===== config.mk =====
export PLATFORM = asap7
export DESIGN_NAME = snake_key_decoder
export DESIGN_NICKNAME = d
export VERILOG_FILES = /design/src/rtl/snake_key_decoder.sv
export SDC_FILE = /design/constraint.sdc
export NUM_CORES = 1
export LEC_CHECK = 0
export CORE_ASPECT_RATIO = 1.1
export CORE_UTILIZATION = 30
export CORNER = WC
export CTS_CLUSTER_SIZE = 16
export DETAILED_ROUTE_END_ITERATION = 12
export DONT_BUFFER_PORTS = 1
export PLACE_DENSITY = 0.51
export SETUP_SLACK_MARGIN = 2.0
export SYNTH_ARGS = -nofsm -noshare
export SYNTH_HDL_FRONTEND = slang
export SYNTH_SLANG_ARGS = --single-unit

===== constraint.sdc =====
# times in ps, capacitances in fF
create_clock -name iClock -period 956 [get_ports iClock]
set_input_delay 95.6 -clock iClock [delete_from_list [all_inputs] [get_ports iClock]]
set_output_delay 95.6 -clock iClock [all_outputs]
set_load 10 [all_outputs]

===== src/rtl/snake_key_decoder.sv =====
// snake_key_decoder: decodes the PS/2 set-2 byte stream for the snake game.
// It produces start and restart pulses. For each player it queues direction
// commands in a small FIFO, and the game tick pops one command per step.
module snake_key_decoder #(
    parameter int         NUM_PLAYERS = 1,
    parameter int         QDEPTH      = 4,
    parameter logic [7:0] KEY_UP0     = 8'h1D,
    parameter logic [7:0] KEY_DOWN0   = 8'h1B,
    parameter logic [7:0] KEY_LEFT0   = 8'h1C,
    parameter logic [7:0] KEY_RIGHT0  = 8'h23,
    parameter logic [7:0] KEY_START   = 8'h29,
    parameter logic [7:0] KEY_RESTART = 8'h59
) (
    input  logic                     iClock,
    input  logic                     iReset,
    input  logic                     iStart,
    input  logic                     iPlay,
    input  logic                     iGameover,
    input  logic                     iKeyValid,
    input  logic [7:0]               iKey,
    input  logic                     iStep,
    output logic                     oLdStart,
    output logic                     oLdRestart,
    output logic [4*NUM_PLAYERS-1:0] oDirection,
    output logic [NUM_PLAYERS-1:0]   oDropped
);

    localparam int         PW       = $clog2(QDEPTH);
    localparam logic [PW:0] FULL_CNT = (PW+1)'(QDEPTH);

    localparam logic [7:0] CODE_EXT  = 8'hE0;
    localparam logic [7:0] CODE_BRK  = 8'hF0;
    localparam logic [7:0] EXT_UP    = 8'h75;
    localparam logic [7:0] EXT_DOWN  = 8'h72;
    localparam logic [7:0] EXT_LEFT  = 8'h6B;
    localparam logic [7:0] EXT_RIGHT = 8'h74;

    localparam logic [3:0] DIR_UP    = 4'b1000;
    localparam logic [3:0] DIR_DOWN  = 4'b0100;
    localparam logic [3:0] DIR_LEFT  = 4'b0010;
    localparam logic [3:0] DIR_RIGHT = 4'b0001;

    typedef enum logic [1:0] {ST_IDLE, ST_EXT, ST_BRK, ST_EXT_BRK} parse_t;
    parse_t state;

    // Swap up/down and left/right inside the one-hot direction.
    function automatic logic [3:0] opposite(input logic [3:0] d);
        return {d[2], d[3], d[0], d[1]};
    endfunction

    // Map the player-0 plain key codes to a direction (0000 if none matches).
    function automatic logic [3:0] map_plain(input logic [7:0] k);
        if (k == KEY_UP0)    return DIR_UP;
        if (k == KEY_DOWN0)  return DIR_DOWN;
        if (k == KEY_LEFT0)  return DIR_LEFT;
        if (k == KEY_RIGHT0) return DIR_RIGHT;
        return 4'b0000;
    endfunction

    // Map the extended arrow-key codes to a direction (0000 if none matches).
    function automatic logic [3:0] map_ext(input logic [7:0] k);
        if (k == EXT_UP)    return DIR_UP;
        if (k == EXT_DOWN)  return DIR_DOWN;
        if (k == EXT_LEFT)  return DIR_LEFT;
        if (k == EXT_RIGHT) return DIR_RIGHT;
        return 4'b0000;
    endfunction

    // ---- stage p0: decode the byte on its strobe cycle ----
    logic       plain_p0, ext_p0, start_p0, restart_p0, push0_p0, push1_p0;
    logic [3:0] cand0_p0, cand1_p0;

    assign plain_p0   = iKeyValid && (state == ST_IDLE) && (iKey != CODE_EXT) && (iKey != CODE_BRK);
    assign ext_p0     = iKeyValid && (state == ST_EXT) && (iKey != CODE_BRK);
    assign start_p0   = plain_p0 && (iKey == KEY_START) && iStart;
    assign restart_p0 = plain_p0 && (iKey == KEY_RESTART) && iGameover;
    assign cand0_p0   = map_plain(iKey);
    assign cand1_p0   = map_ext(iKey);
    assign push0_p0   = plain_p0 && iPlay && (cand0_p0 != 4'b0000);
    assign push1_p0   = ext_p0 && iPlay && (NUM_PLAYERS == 2) && (cand1_p0 != 4'b0000);

    // ---- stage p1: registered parser state and pulses ----
    // The prefix parser advances only on byte strobes; the pulses are registered.
    always_ff @(posedge iClock) begin
        if (iReset) begin
            state      <= ST_IDLE;
            oLdStart   <= 1'b0;
            oLdRestart <= 1'b0;
        end else begin
            oLdStart   <= start_p0;
            oLdRestart <= restart_p0;
            if (iKeyValid) begin
                case (state)
                    ST_IDLE: begin
                        if (iKey == CODE_EXT)      state <= ST_EXT;
                        else if (iKey == CODE_BRK) state <= ST_BRK;
                        else                       state <= ST_IDLE;
                    end
                    ST_EXT: begin
                        if (iKey == CODE_BRK) state <= ST_EXT_BRK;
                        else                  state <= ST_IDLE;
                    end
                    default: state <= ST_IDLE;
                endcase
            end
        end
    end

    for (genvar p = 0; p < NUM_PLAYERS; p++) begin : g_player
        logic [3:0]    mem [QDEPTH];
        logic [PW-1:0] rd_ptr, wr_ptr;
        logic [PW:0]   count;
        logic [3:0]    dir_p1;
        logic          drop_p1;

        logic          req_p0, redundant_p0, full_p0, push_p0, pop_p0, drop_p0;
        logic [3:0]    cand_p0, last_p0, ref_p0;

        // The reference is the newest queued entry, or the live direction when the queue is empty.
        assign req_p0       = (p == 0) ? push0_p0 : push1_p0;
        assign cand_p0      = (p == 0) ? cand0_p0 : cand1_p0;
        assign last_p0      = mem[wr_ptr - 1'b1];
        assign ref_p0       = (count != '0) ? last_p0 : dir_p1;
        assign redundant_p0 = (ref_p0 != 4'b0000) &&
                              ((cand_p0 == ref_p0) || (cand_p0 == opposite(ref_p0)));
        assign full_p0      = (count == FULL_CNT);
        assign push_p0      = req_p0 && !redundant_p0 && !full_p0;
        assign drop_p0      = req_p0 && !redundant_p0 && full_p0;
        assign pop_p0       = iStep && (count != '0);

        // FIFO storage; it needs no reset because the count gates every read.
        always_ff @(posedge iClock) begin
            if (push_p0) mem[wr_ptr] <= cand_p0;
        end

        // ---- stage p1: queue control and registered direction/drop outputs ----
        // On restart the queue and direction are cleared, and while not playing the queue is flushed.
        always_ff @(posedge iClock) begin
            if (iReset) begin
                rd_ptr  <= '0;
                wr_ptr  <= '0;
                count   <= '0;
                dir_p1  <= 4'b0000;
                drop_p1 <= 1'b0;
            end else begin
                drop_p1 <= 1'b0;
                if (restart_p0) begin
                    rd_ptr <= '0;
                    wr_ptr <= '0;
                    count  <= '0;
                    dir_p1 <= 4'b0000;
                end else if (!iPlay) begin
                    rd_ptr <= '0;
                    wr_ptr <= '0;
                    count  <= '0;
                end else begin
                    drop_p1 <= drop_p0;
                    if (push_p0) wr_ptr <= wr_ptr + 1'b1;
                    if (pop_p0) begin
                        dir_p1 <= mem[rd_ptr];
                        rd_ptr <= rd_ptr + 1'b1;
                    end
                    case ({push_p0, pop_p0})
                        2'b10:   count <= count + 1'b1;
                        2'b01:   count <= count - 1'b1;
                        default: count <= count;
                    endcase
                end
            end
        end

        assign oDirection[4*p +: 4] = dir_p1;
        assign oDropped[p]          = drop_p1;
    end

endmodule

==> metrics.txt, run 1 <==
status=finished clean; first-pass GRT wire length=927 um; Synth Flop Type=DFFHQNx1; core area=98.6 um^2; vias post-DR=just over 2,000; worst-path fanout max=20; fin area=32.2 um^2; Die ar.=about 150 um^2; Resized cells post-CTS=0; Starting Density=31.1%; most area-hungry cell type in the Yosys netlist=DFFHQNx1; # Max-Cap Violations=0; post-synthesis instance total=259; minimum clock period=635 ps; cts hold-fix bufs=0; total grt overflow=0; Data required, critical path=around 1000 ps; Slew headroom=between 20% and 30%; average wire per standard cell=between 1.5 and 2 um; # DRC=0; Nets=roughly 270; Yosys top cell area share=between 30% and 40%; drt initial violations=between 40 and 50; postcts setup bufs=0; CTS tree=built; Distinct cells, synth=36; dpl ws=about 330 ps; CTS Buf Count=5; height of the die=12.6 um; Mapped Avg Cell Area=0.118 um^2; P_int=approximately 0.042 mW; synth warn=1; smallest hold slack=9.53 ps; Filler Cell Count=459; DP Cell Count=322; total wire length=between 500 and 600 um; Pins Over Slew Limit=0; 1st-pass router iterations=2; root cell of the clock tree=BUFx2; Placed Area=31.6 um^2; maximum VDD drop=519 uV; IO Pins=22; WS Path Type=reg2reg; FP Rows=38; switching power=0.0134 mW; ratio of cells with drive above 1 in the final layout=29.1%; worst reg2reg path startpoint=g_player[0].wr_ptr[0]; Data arrival, critical path=692 ps; # diodes=0; Comb pwr share=8.7%; Setup crit end kind=flip-flop; die width=roughly 12 um; WL M2=approximately 240 um; Post-DP HPWL=464 um; clk sinks=32; Reg power frac=58.5%; WL M3=267 um; startpoint types=flip-flop; hold_sp=iPlay; Leak=442 nW; post-synthesis register bit count=32; Final Cycle Share=66.4%; WL M4=46 um; final setup fails=0; Net Sw Frac=between 20% and 30%; Via density=6.28; most common cell in the netlist=INVx1; final worst slack=321 ps; Core Util, Final=between 30% and 40%; pwr dens=1730 nW/um^2; Synth area leaders=DFFHQNx1 (30%), NAND2x1 (9.1%), OA211x2 (6.1%), INVx1 (5.6%), OA21x2 (5.3%); Hold Violations, Final=0; worst skew pair latency=~78 ps; total chip power=about 0.056 mW; Clock Path Buffers=2; RSZ-0062 raised after global routing=false; largest net degree at the start of global routing=21; Commonest cells post-synth=INVx1 (39), DFFHQNx1 (32), NAND2x1 (32); Routed Antenna Nets=0; Mapped Area=around 31 um^2; GPL Wtd Cong=0.564; Syn-to-layout area delta=5.09%; GRT Util Overall=4.95%; post-synthesis sequential area ratio=just over 30%; Clk network pwr share=between 30% and 40%; non-filler cells, final=330; Layout Skew=7.45 ps; measured slew at the worst slew-check pin=242 ps; clk slew on worst S/H paths=49 ps; IO buf count=0; CP Launch Point=g_player[0].wr_ptr[0]; htree depth=2; vias in the first global route=1,906; min-delay worst type=in2reg; FFs w/ async S/R, synth=0%; syn_nets=274; Peak Freq=1580 MHz; post-route setup TNS=0 ps
worst max-delay path: stages, from the launching register on:
cell,delay (ps)
DFFHQNx1,187
NAND2x1,28
OA211x2,63
OA31x2,49
XOR2x2,53
OR4x1,31
AOI21x1,29
OR4x1,102
NAND2x1,33
OA21x2,36
sequential cells by signal, indices dropped and copies added (netlist names):
| register | count |
|---|---|
| oDropped | 1 |
| g_player.rd_ptr | 2 |
| g_player.mem | 16 |
| state | 2 |
| oLdRestart | 1 |
| g_player.count | 3 |
| g_player.wr_ptr | 2 |
| oDirection | 4 |
| oLdStart | 1 |
cells in the final DEF, fill, tap and decap left out, drive strengths merged:
cell type,synthesis,final
INV,40,41
OA211,16,16
OR4,8,8
DFFHQN,32,32
AO21,18,18
NOR2,10,10
XNOR2,6,6
OR2,1,1
OA21,16,16
AOI21,2,2
AND3,15,15
OR3,5,5
AND2,14,14
NAND3,1,1
AND4,12,12
AO32,1,1
OAI21,4,4
BUF,13,7
OR5,2,2
AOI211,1,1
NAND2,33,33
XOR2,4,4
OA31,4,4
AND5,1,1
kinds of logic after synthesis:
group	synth area share, %
AOI/OAI and AO/OA	22.7
xor gates and xnor gates	5.33
buffers and inverters	10.1
DFF	30.4
and+or+nand+nor	31.5
worst paths after layout:
kind | to | slack [ps] | depth (start not counted)
setup / recovery | g_player[0].mem[0][2] | 321 | 9
hold / removal | g_player[0].rd_ptr[1] | 10 | 1
setup reg to reg | g_player[0].mem[0][2] | 321 | 9
hold reg to reg | g_player[0].mem[0][3] | 97 | 2
routing by layer:
metal | vias to the layer above | GRT usage (%) | part of all wire, %
M1 | 864 | - | -
M2 | 1100 | 11.2 | 41
M3 | 81 | 9.01 | 45
M4 | 26 | 2.05 | 7.8
M5 | 0 | 2.10 | 5.3
M6 | 0 | 0 | 0
M7 | - | 0 | 0
layout make-up:
| cell class | count | area [um^2] | share of cell area [%] |
|---|---|---|---|
| Clock inverter | 1 | 0.0729 | 0.226 |
| Multi-Input combinational cell | 174 | 18.2 | 56.6 |
| Clock buffer | 7 | 0.598 | 1.86 |
| Tap cell | 76 | 2.22 | 6.88 |
| Inverter | 40 | 1.76 | 5.48 |
| Sequential cell | 32 | 9.33 | 29.0 |
power groups by stage:
stage / logic [mW] / registers [mW] / clock network, mW
after floorplan: 0.00457 / 0.0340 / 0
after global placement: 0.00485 / 0.0340 / 0
after detailed placement: 0.00486 / 0.0340 / 0
after CTS: 0.00487 / 0.0327 / 0.0187
after global routing: 0.00513 / 0.0327 / 0.0196
final: 0.00486 / 0.0327 / 0.0183
No activity file was read; power rests on OpenSTA's default activity.
==> inputs of run 2 (changes only) <==
--- a/config.mk
+++ b/config.mk
@@ -5,6 +5,7 @@
 export SDC_FILE = /design/constraint.sdc
 export NUM_CORES = 1
 export LEC_CHECK = 0
+export ABC_AREA = 1
 export CORE_ASPECT_RATIO = 1.1
 export CORE_UTILIZATION = 30
 export CORNER = WC
==> constraint.sdc (replaced) <==
# times in ps, capacitances in fF
create_clock -name iClock -period 613 [get_ports iClock]
set_input_delay 61.3 -clock iClock [delete_from_list [all_inputs] [get_ports iClock]]
set_output_delay 61.3 -clock iClock [all_outputs]
set_load 10 [all_outputs]
==> metrics.txt, run 2 <==
status=finished clean; Slew headroom=41.3% (+17 points); Pins Over Slew Limit=0 (unchanged); Yosys top cell area share=22.9% (-7.6 points); M3 usage=11.9% (+2.8 points); Synth area leaders=DFFHQNx1 (23%), NOR2x1 (11%), NAND3x1 (9.0%), NAND2x1 (9.0%), OAI21x1 (7.1%); max reg flops=16 (unchanged); htree depth=2 (unchanged); M2 usage=11.6% (+0.35 points); IO Pins=22 (unchanged); final setup fails=0 (unchanged); Mapped Area=40.8 um^2 (+33%); # Max-Cap Violations=0 (unchanged); Core Util, Final=33.5% (+0.79 points); syn_nets=360 (+31%); maximum VDD drop=670 uV (+29%); total wire length=823 um (+39%); largest net degree at the start of global routing=14 (-33%); M4 usage=1.93% (-0.11 points); height of the die=14.2 um (+13%); vias post-DR=2,705 (+31%); vias in the first global route=2,645 (+39%); Data arrival, critical path=655 ps (-37 ps); min-delay worst type=in2reg; Starting Density=30.3% (-0.75 points); Via density=5.84 (-6.9%); Post-DP HPWL=681 um (+47%); ratio of cells with drive above 1 in the final layout=26.3% (-2.9 points); Commonest cells post-synth=NOR2x1 (51), INVx1 (47), NAND2x1 (42); RSZ-0062 raised after global routing=true; Layout Skew=4.34 ps (-3.12 ps); FFs w/ async S/R, synth=0% (unchanged); r2r worst-path depth=14 (+5); startpoint types=flip-flop; die width=13.1 um (+13%); Clock Path Buffers=2 (unchanged); Final Cycle Share=96.2% (+30 points); FP Rows=45 (+18%); 1st-pass router iterations=4 (+2); worst-path fanout max=13 (-35%); commonest non-fill, non-tap cells in the layout=NOR2x1 (51), INVx1 (47), NAND2x1 (43); root cell of the clock tree=BUFx4; IO buf count=0 (unchanged); WS Path Type=reg2reg; minimum clock period=590 ps (-44.8 ps); pwr dens=2180 nW/um^2 (+26%); Setup crit end kind=flip-flop; average wire per standard cell=1.78 um (-0.58%); Top reg by flops=g_player.mem; worst reg2reg path startpoint=g_player[0].wr_ptr[0]; global routing's busiest layer=M3; Hold Path Cell Cnt=2 (+1); GPL Wtd Cong=0.596 (+5.8%); Leak=596 nW (+35%); drt initial violations=71 (+65%); GRT Util Overall=5.53% (+0.59 points); # diodes=0 (unchanged); most common cell in the netlist=NOR2x1; RR Endpoint=g_player[0].wr_ptr[1]; total grt overflow=0 (unchanged); CTS tree=built; worst skew pair latency=80 ps (+3 ps); Mapped Avg Cell Area=0.118 um^2 (about the same); synth warn=1 (unchanged); end of the worst hold path=g_player[0].rd_ptr[1]; R2R Setup Slk=23 ps (-298 ps); Syn-to-layout area delta=10.3%; post-synthesis instance total=345 (+33%); post-synthesis sequential area ratio=22.9% (-7.6 points); post-synthesis register bit count=32 (unchanged); measured slew at the worst slew-check pin=188 ps (-53.8 ps); Data required, critical path=679 ps (-335 ps); # DRC=0 (unchanged); Nets=387 (+44%); CTS Buf Count=5 (unchanged); core area=135 um^2 (+36%); first-pass GRT wire length=1310 um (+41%); Hold Violations, Final=0 (unchanged); clk sinks=32 (unchanged); Peak Freq=1700 MHz (+7.6%); clk slew on worst S/H paths=33 ps (-16 ps); Routed Antenna Nets=0 (unchanged); Distinct cells, synth=30 (-17%); most common cell after layout, fill and taps aside=NOR2x1; Die ar.=187 um^2 (+27%); total chip power=0.0982 mW (+76%); Synth Flop Type=DFFHQNx1; most area-hungry cell type in the Yosys netlist=DFFHQNx1; hold_sp=iReset
==> run 2: cell families after synthesis <==
group	Yosys count	share of synthesized area, %
simple gates	178	46.8
buf+inv	64	10.4
compound gates	62	16.4
flops	32	22.9
xor+xnor	9	3.54
==> run 2: per-layer routing <==
layer | vias to the layer above | wire, um
M1 | 1155 | -
M2 | 1450 | 329
M3 | 88 | 416
M4 | 12 | 63
M5 | 0 | 12
M6 | 0 | 0
M7 | - | 0
==> run 2: worst max-delay path: stages, from the launching register on <==
cell      delay, ps
DFFHQNx1         83
BUFx6f           48
NOR2x2           44
NAND2x1          23
NAND2x1          29
OAI21x1          33
BUFx2            45
AOI21x1          20
NOR2x1           23
NOR2x1           19
NAND2x1          16
AOI21x1          38
NOR3x2           51
NAND2x2          48
AND4x1           52
==> run 2: what timing repair did <==
action / 4_1_cts / 5_1_grt
hold buffers: 6 / 1
hold endpoints to repair: 5 / 1
setup buffers: 0 / 3
resized for setup: 0 / 1
endpoints found under the setup margin: 0 / 9
==> run 2: report_power, final <==
group / leakage, nW / total, mW / internal [mW] / switching, mW
Combinational: 494 / 0.0105 / 0.00487 / 0.00517
Clock: 14.5 / 0.0365 / 0.0186 / 0.0179
Sequential: 87.4 / 0.0512 / 0.0501 / 0.000949
==> run 2: cell type report <==
class	count	area, um^2
inverter	56	2.71
multi-input combinational	250	27.3
fill	681	89.5
tap	90	2.62
sequential	32	9.35
clock inverter	1	0.0729
clock buffer	7	0.787
timing repair buffer	27	2.14
==> run 2: per-stage QoR <==
stage	hold slack [ps]	cells	cell area (um^2)	worst slack, ps	TNS [ps]
5_1_grt	3.80	463	45.0	-1.16	-2.08
2_1_floorplan	65.2	345	40.8	21.8	0
3_5_place_dp	66.2	444	43.3	22.4	0
3_3_place_gp	66.0	444	43.3	20.5	0
6_report	5.89	463	45.0	23.1	0
4_1_cts	1.43	458	44.6	19.1	0
==> run 2: worst max path at each step <==
stage	from	to	slack, ps	cells after the start
detailed placement	g_player[0].wr_ptr[0]	g_player[0].wr_ptr[1]	22	14
finish	g_player[0].wr_ptr[0]	g_player[0].wr_ptr[1]	23	14
floorplan	g_player[0].count[0]	g_player[0].mem[2][1]	22	13
CTS	g_player[0].wr_ptr[1]	g_player[0].count[1]	19	16
global placement	g_player[0].wr_ptr[1]	g_player[0].count[1]	21	16
global route	g_player[0].wr_ptr[0]	g_player[0].wr_ptr[1]	-1	14
==> inputs of run 3 (changes only) <==
--- a/config.mk
+++ b/config.mk
@@ -7,12 +7,12 @@
 export LEC_CHECK = 0
 export ABC_AREA = 1
 export CORE_ASPECT_RATIO = 1.1
-export CORE_UTILIZATION = 30
+export CORE_UTILIZATION = 25
 export CORNER = WC
 export CTS_CLUSTER_SIZE = 16
 export DETAILED_ROUTE_END_ITERATION = 12
 export DONT_BUFFER_PORTS = 1
-export PLACE_DENSITY = 0.51
+export PLACE_DENSITY = 0.46
 export SETUP_SLACK_MARGIN = 2.0
 export SYNTH_ARGS = -nofsm -noshare
 export SYNTH_HDL_FRONTEND = slang
==> metrics.txt, run 3 (synthesis results as in run 2) <==
total grt overflow=0 (unchanged); clk slew on worst S/H paths=34 ps (about the same); GRT Util Overall=5.07% (-0.47 points); Routed Antenna Nets=0 (unchanged); worst-path fanout max=8 (-5); CTS tree=built; drt initial violations=83 (+17%); root cell of the clock tree=BUFx4; Final Cycle Share=95.6% (-0.64 points); 1st-pass router iterations=3 (-1); IO Pins=22 (unchanged); Top reg by flops=g_player.mem; Clock Path Buffers=2 (unchanged); M4 usage=1.79% (-0.14 points); total chip power=0.0988 mW (+0.61%); WL M2=343 um (+4.3%); clk sinks=32 (unchanged); Data required, critical path=673 ps (-6 ps); minimum clock period=586 ps (-3.90 ps); Post-DP HPWL=698 um (+2.5%); Via density=5.81 (-0.56%); largest net degree at the start of global routing=14 (unchanged); max reg flops=16 (unchanged); Leak=637 nW (+6.9%); Peak Freq=1710 MHz (+0.66%); average wire per standard cell=1.79 um (+0.75%); Reg area=9.35 um^2 (unchanged); min-delay worst type=in2reg; measured slew at the worst slew-check pin=180 ps (-7.64 ps); Data arrival, critical path=646 ps (-10 ps); final setup fails=0 (unchanged); height of the die=15.4 um (+8.2%); M3 usage=10.5% (-1.4 points); total wire length=865 um (+5.1%); Nets=399 (+3.1%); RSZ-0062 raised after global routing=true; Hold Violations, Final=0 (unchanged); worst skew pair latency=81 ps (about the same); commonest non-fill, non-tap cells in the layout=NOR2x1 (51), INVx1 (47), NAND2x1 (42); first-pass GRT wire length=1370 um (+4.8%); WL M3=450 um (+8.2%); Layout Skew=6.20 ps (+1.86 ps); IO buf count=0 (unchanged); CTS Buf Count=5 (unchanged); GPL Wtd Cong=0.535 (-10%); Multi-input gate area=27.4 um^2 (+0.21%); core area=161 um^2 (+20%); die width=14.2 um (+8.1%); Filler Cell Count=782 (+15%); pwr dens=2120 nW/um^2 (-2.7%); startpoint types=flip-flop; Syn-to-layout area delta=14.0%; status=finished clean; Starting Density=25.4% (-5.0 points); # DRC=0 (unchanged); Core Util, Final=28.9% (-4.5 points); vias post-DR=2,806 (+3.7%); most common cell after layout, fill and taps aside=NOR2x1; ratio of cells with drive above 1 in the final layout=28.8% (+2.6 points); M2 usage=11.1% (-0.51 points); Pins Over Slew Limit=0 (unchanged); WS Path Type=reg2reg; global routing's busiest layer=M2; Slew headroom=43.7% (+2.4 points); # diodes=0 (unchanged); Setup crit end kind=flip-flop; WL M4=57 um (-9.5%); maximum VDD drop=858 uV (+28%); vias in the first global route=2,716 (+2.7%); # Max-Cap Violations=0 (unchanged); Die ar.=218 um^2 (+17%); FP Rows=49 (+8.9%); htree depth=2 (unchanged)
[run 3: cell count changes in the layout (fill, tap and decap cells not counted)]
cell,before,now
BUFx6f,2,6
BUFx2,24,28
BUFx3,2,6
NAND2x1,43,42
NAND2x2,8,9
[run 3: where the power goes]
group / leakage [nW] / internal [mW] / switching, mW
clock: 14.5 / 0.0186 / 0.0185
combinational: 535 / 0.00486 / 0.00506
sequential: 87.4 / 0.0501 / 0.00101
[run 3: final timing paths]
kind / cells after the start / from / end / slack [ps]
worst max register to register: 14 / g_player[0].wr_ptr[1] / g_player[0].mem[0][3] / 27
worst min-delay path: 2 / iPlay / g_player[0].rd_ptr[1] / 5
worst max-delay path: 14 / g_player[0].wr_ptr[1] / g_player[0].mem[0][3] / 27
worst min register to register: 2 / state[0] / state[0] / 98
[run 3: layer usage]
layer,vias up,share of wire (%)
M1,1179,-
M2,1519,40
M3,97,52
M4,11,6.6
M5,0,1.5
M6,0,0
M7,-,0
[run 3: stage by stage]
step | cells | setup slack, ps | hold WS [ps] | TNS (ps) | cell area [um^2]
5_1_grt | 483 | -1.53 | 1.46 | -4.09 | 46.5
3_3_place_gp | 457 | 5.37 | 66.4 | 0 | 44.1
3_5_place_dp | 457 | 2.45 | 66.2 | 0 | 44.1
4_1_cts | 470 | 4.87 | 3.94 | 0 | 45.3
2_1_floorplan | 345 | 21.8 | 65.2 | 0 | 40.8
6_report | 483 | 27.0 | 5.22 | 0 | 46.5
[run 3: critical path, cell delays in order, from the launching register on]
cell and delay (ps):
DFFHQNx2 106, BUFx6f 38, NOR2x2 22, BUFx6f 31, NAND2x1 15, NAND3x1 32
OAI21x1 40, XOR2x2 61, NAND2x1 15, NOR2x1 22, OAI21x1 24, NAND3x2 53
NOR2x2 53, NOR2x1 22, AO21x1 27
[run 3: cell type report]
type	count	area share, %
multi-input combinational	250	58.9
sequential	32	20.1
timing repair buffer	39	7.24
tap	98	6.14
inverter	56	5.83
clock buffer	7	1.69
clock inverter	1	0.157
[run 3: repair_timing]
| action | CTS | global route |
|---|---|---|
| hold buffers | 5 | 0 |
| setup buffers | 0 | 12 |
| gates resized for setup | 1 | 2 |
| cloned | 0 | 1 |
| endpoints found under the hold margin | 5 | 0 |
| pin swaps | 0 | 8 |
| setup endpoints to repair | 2 | 17 |
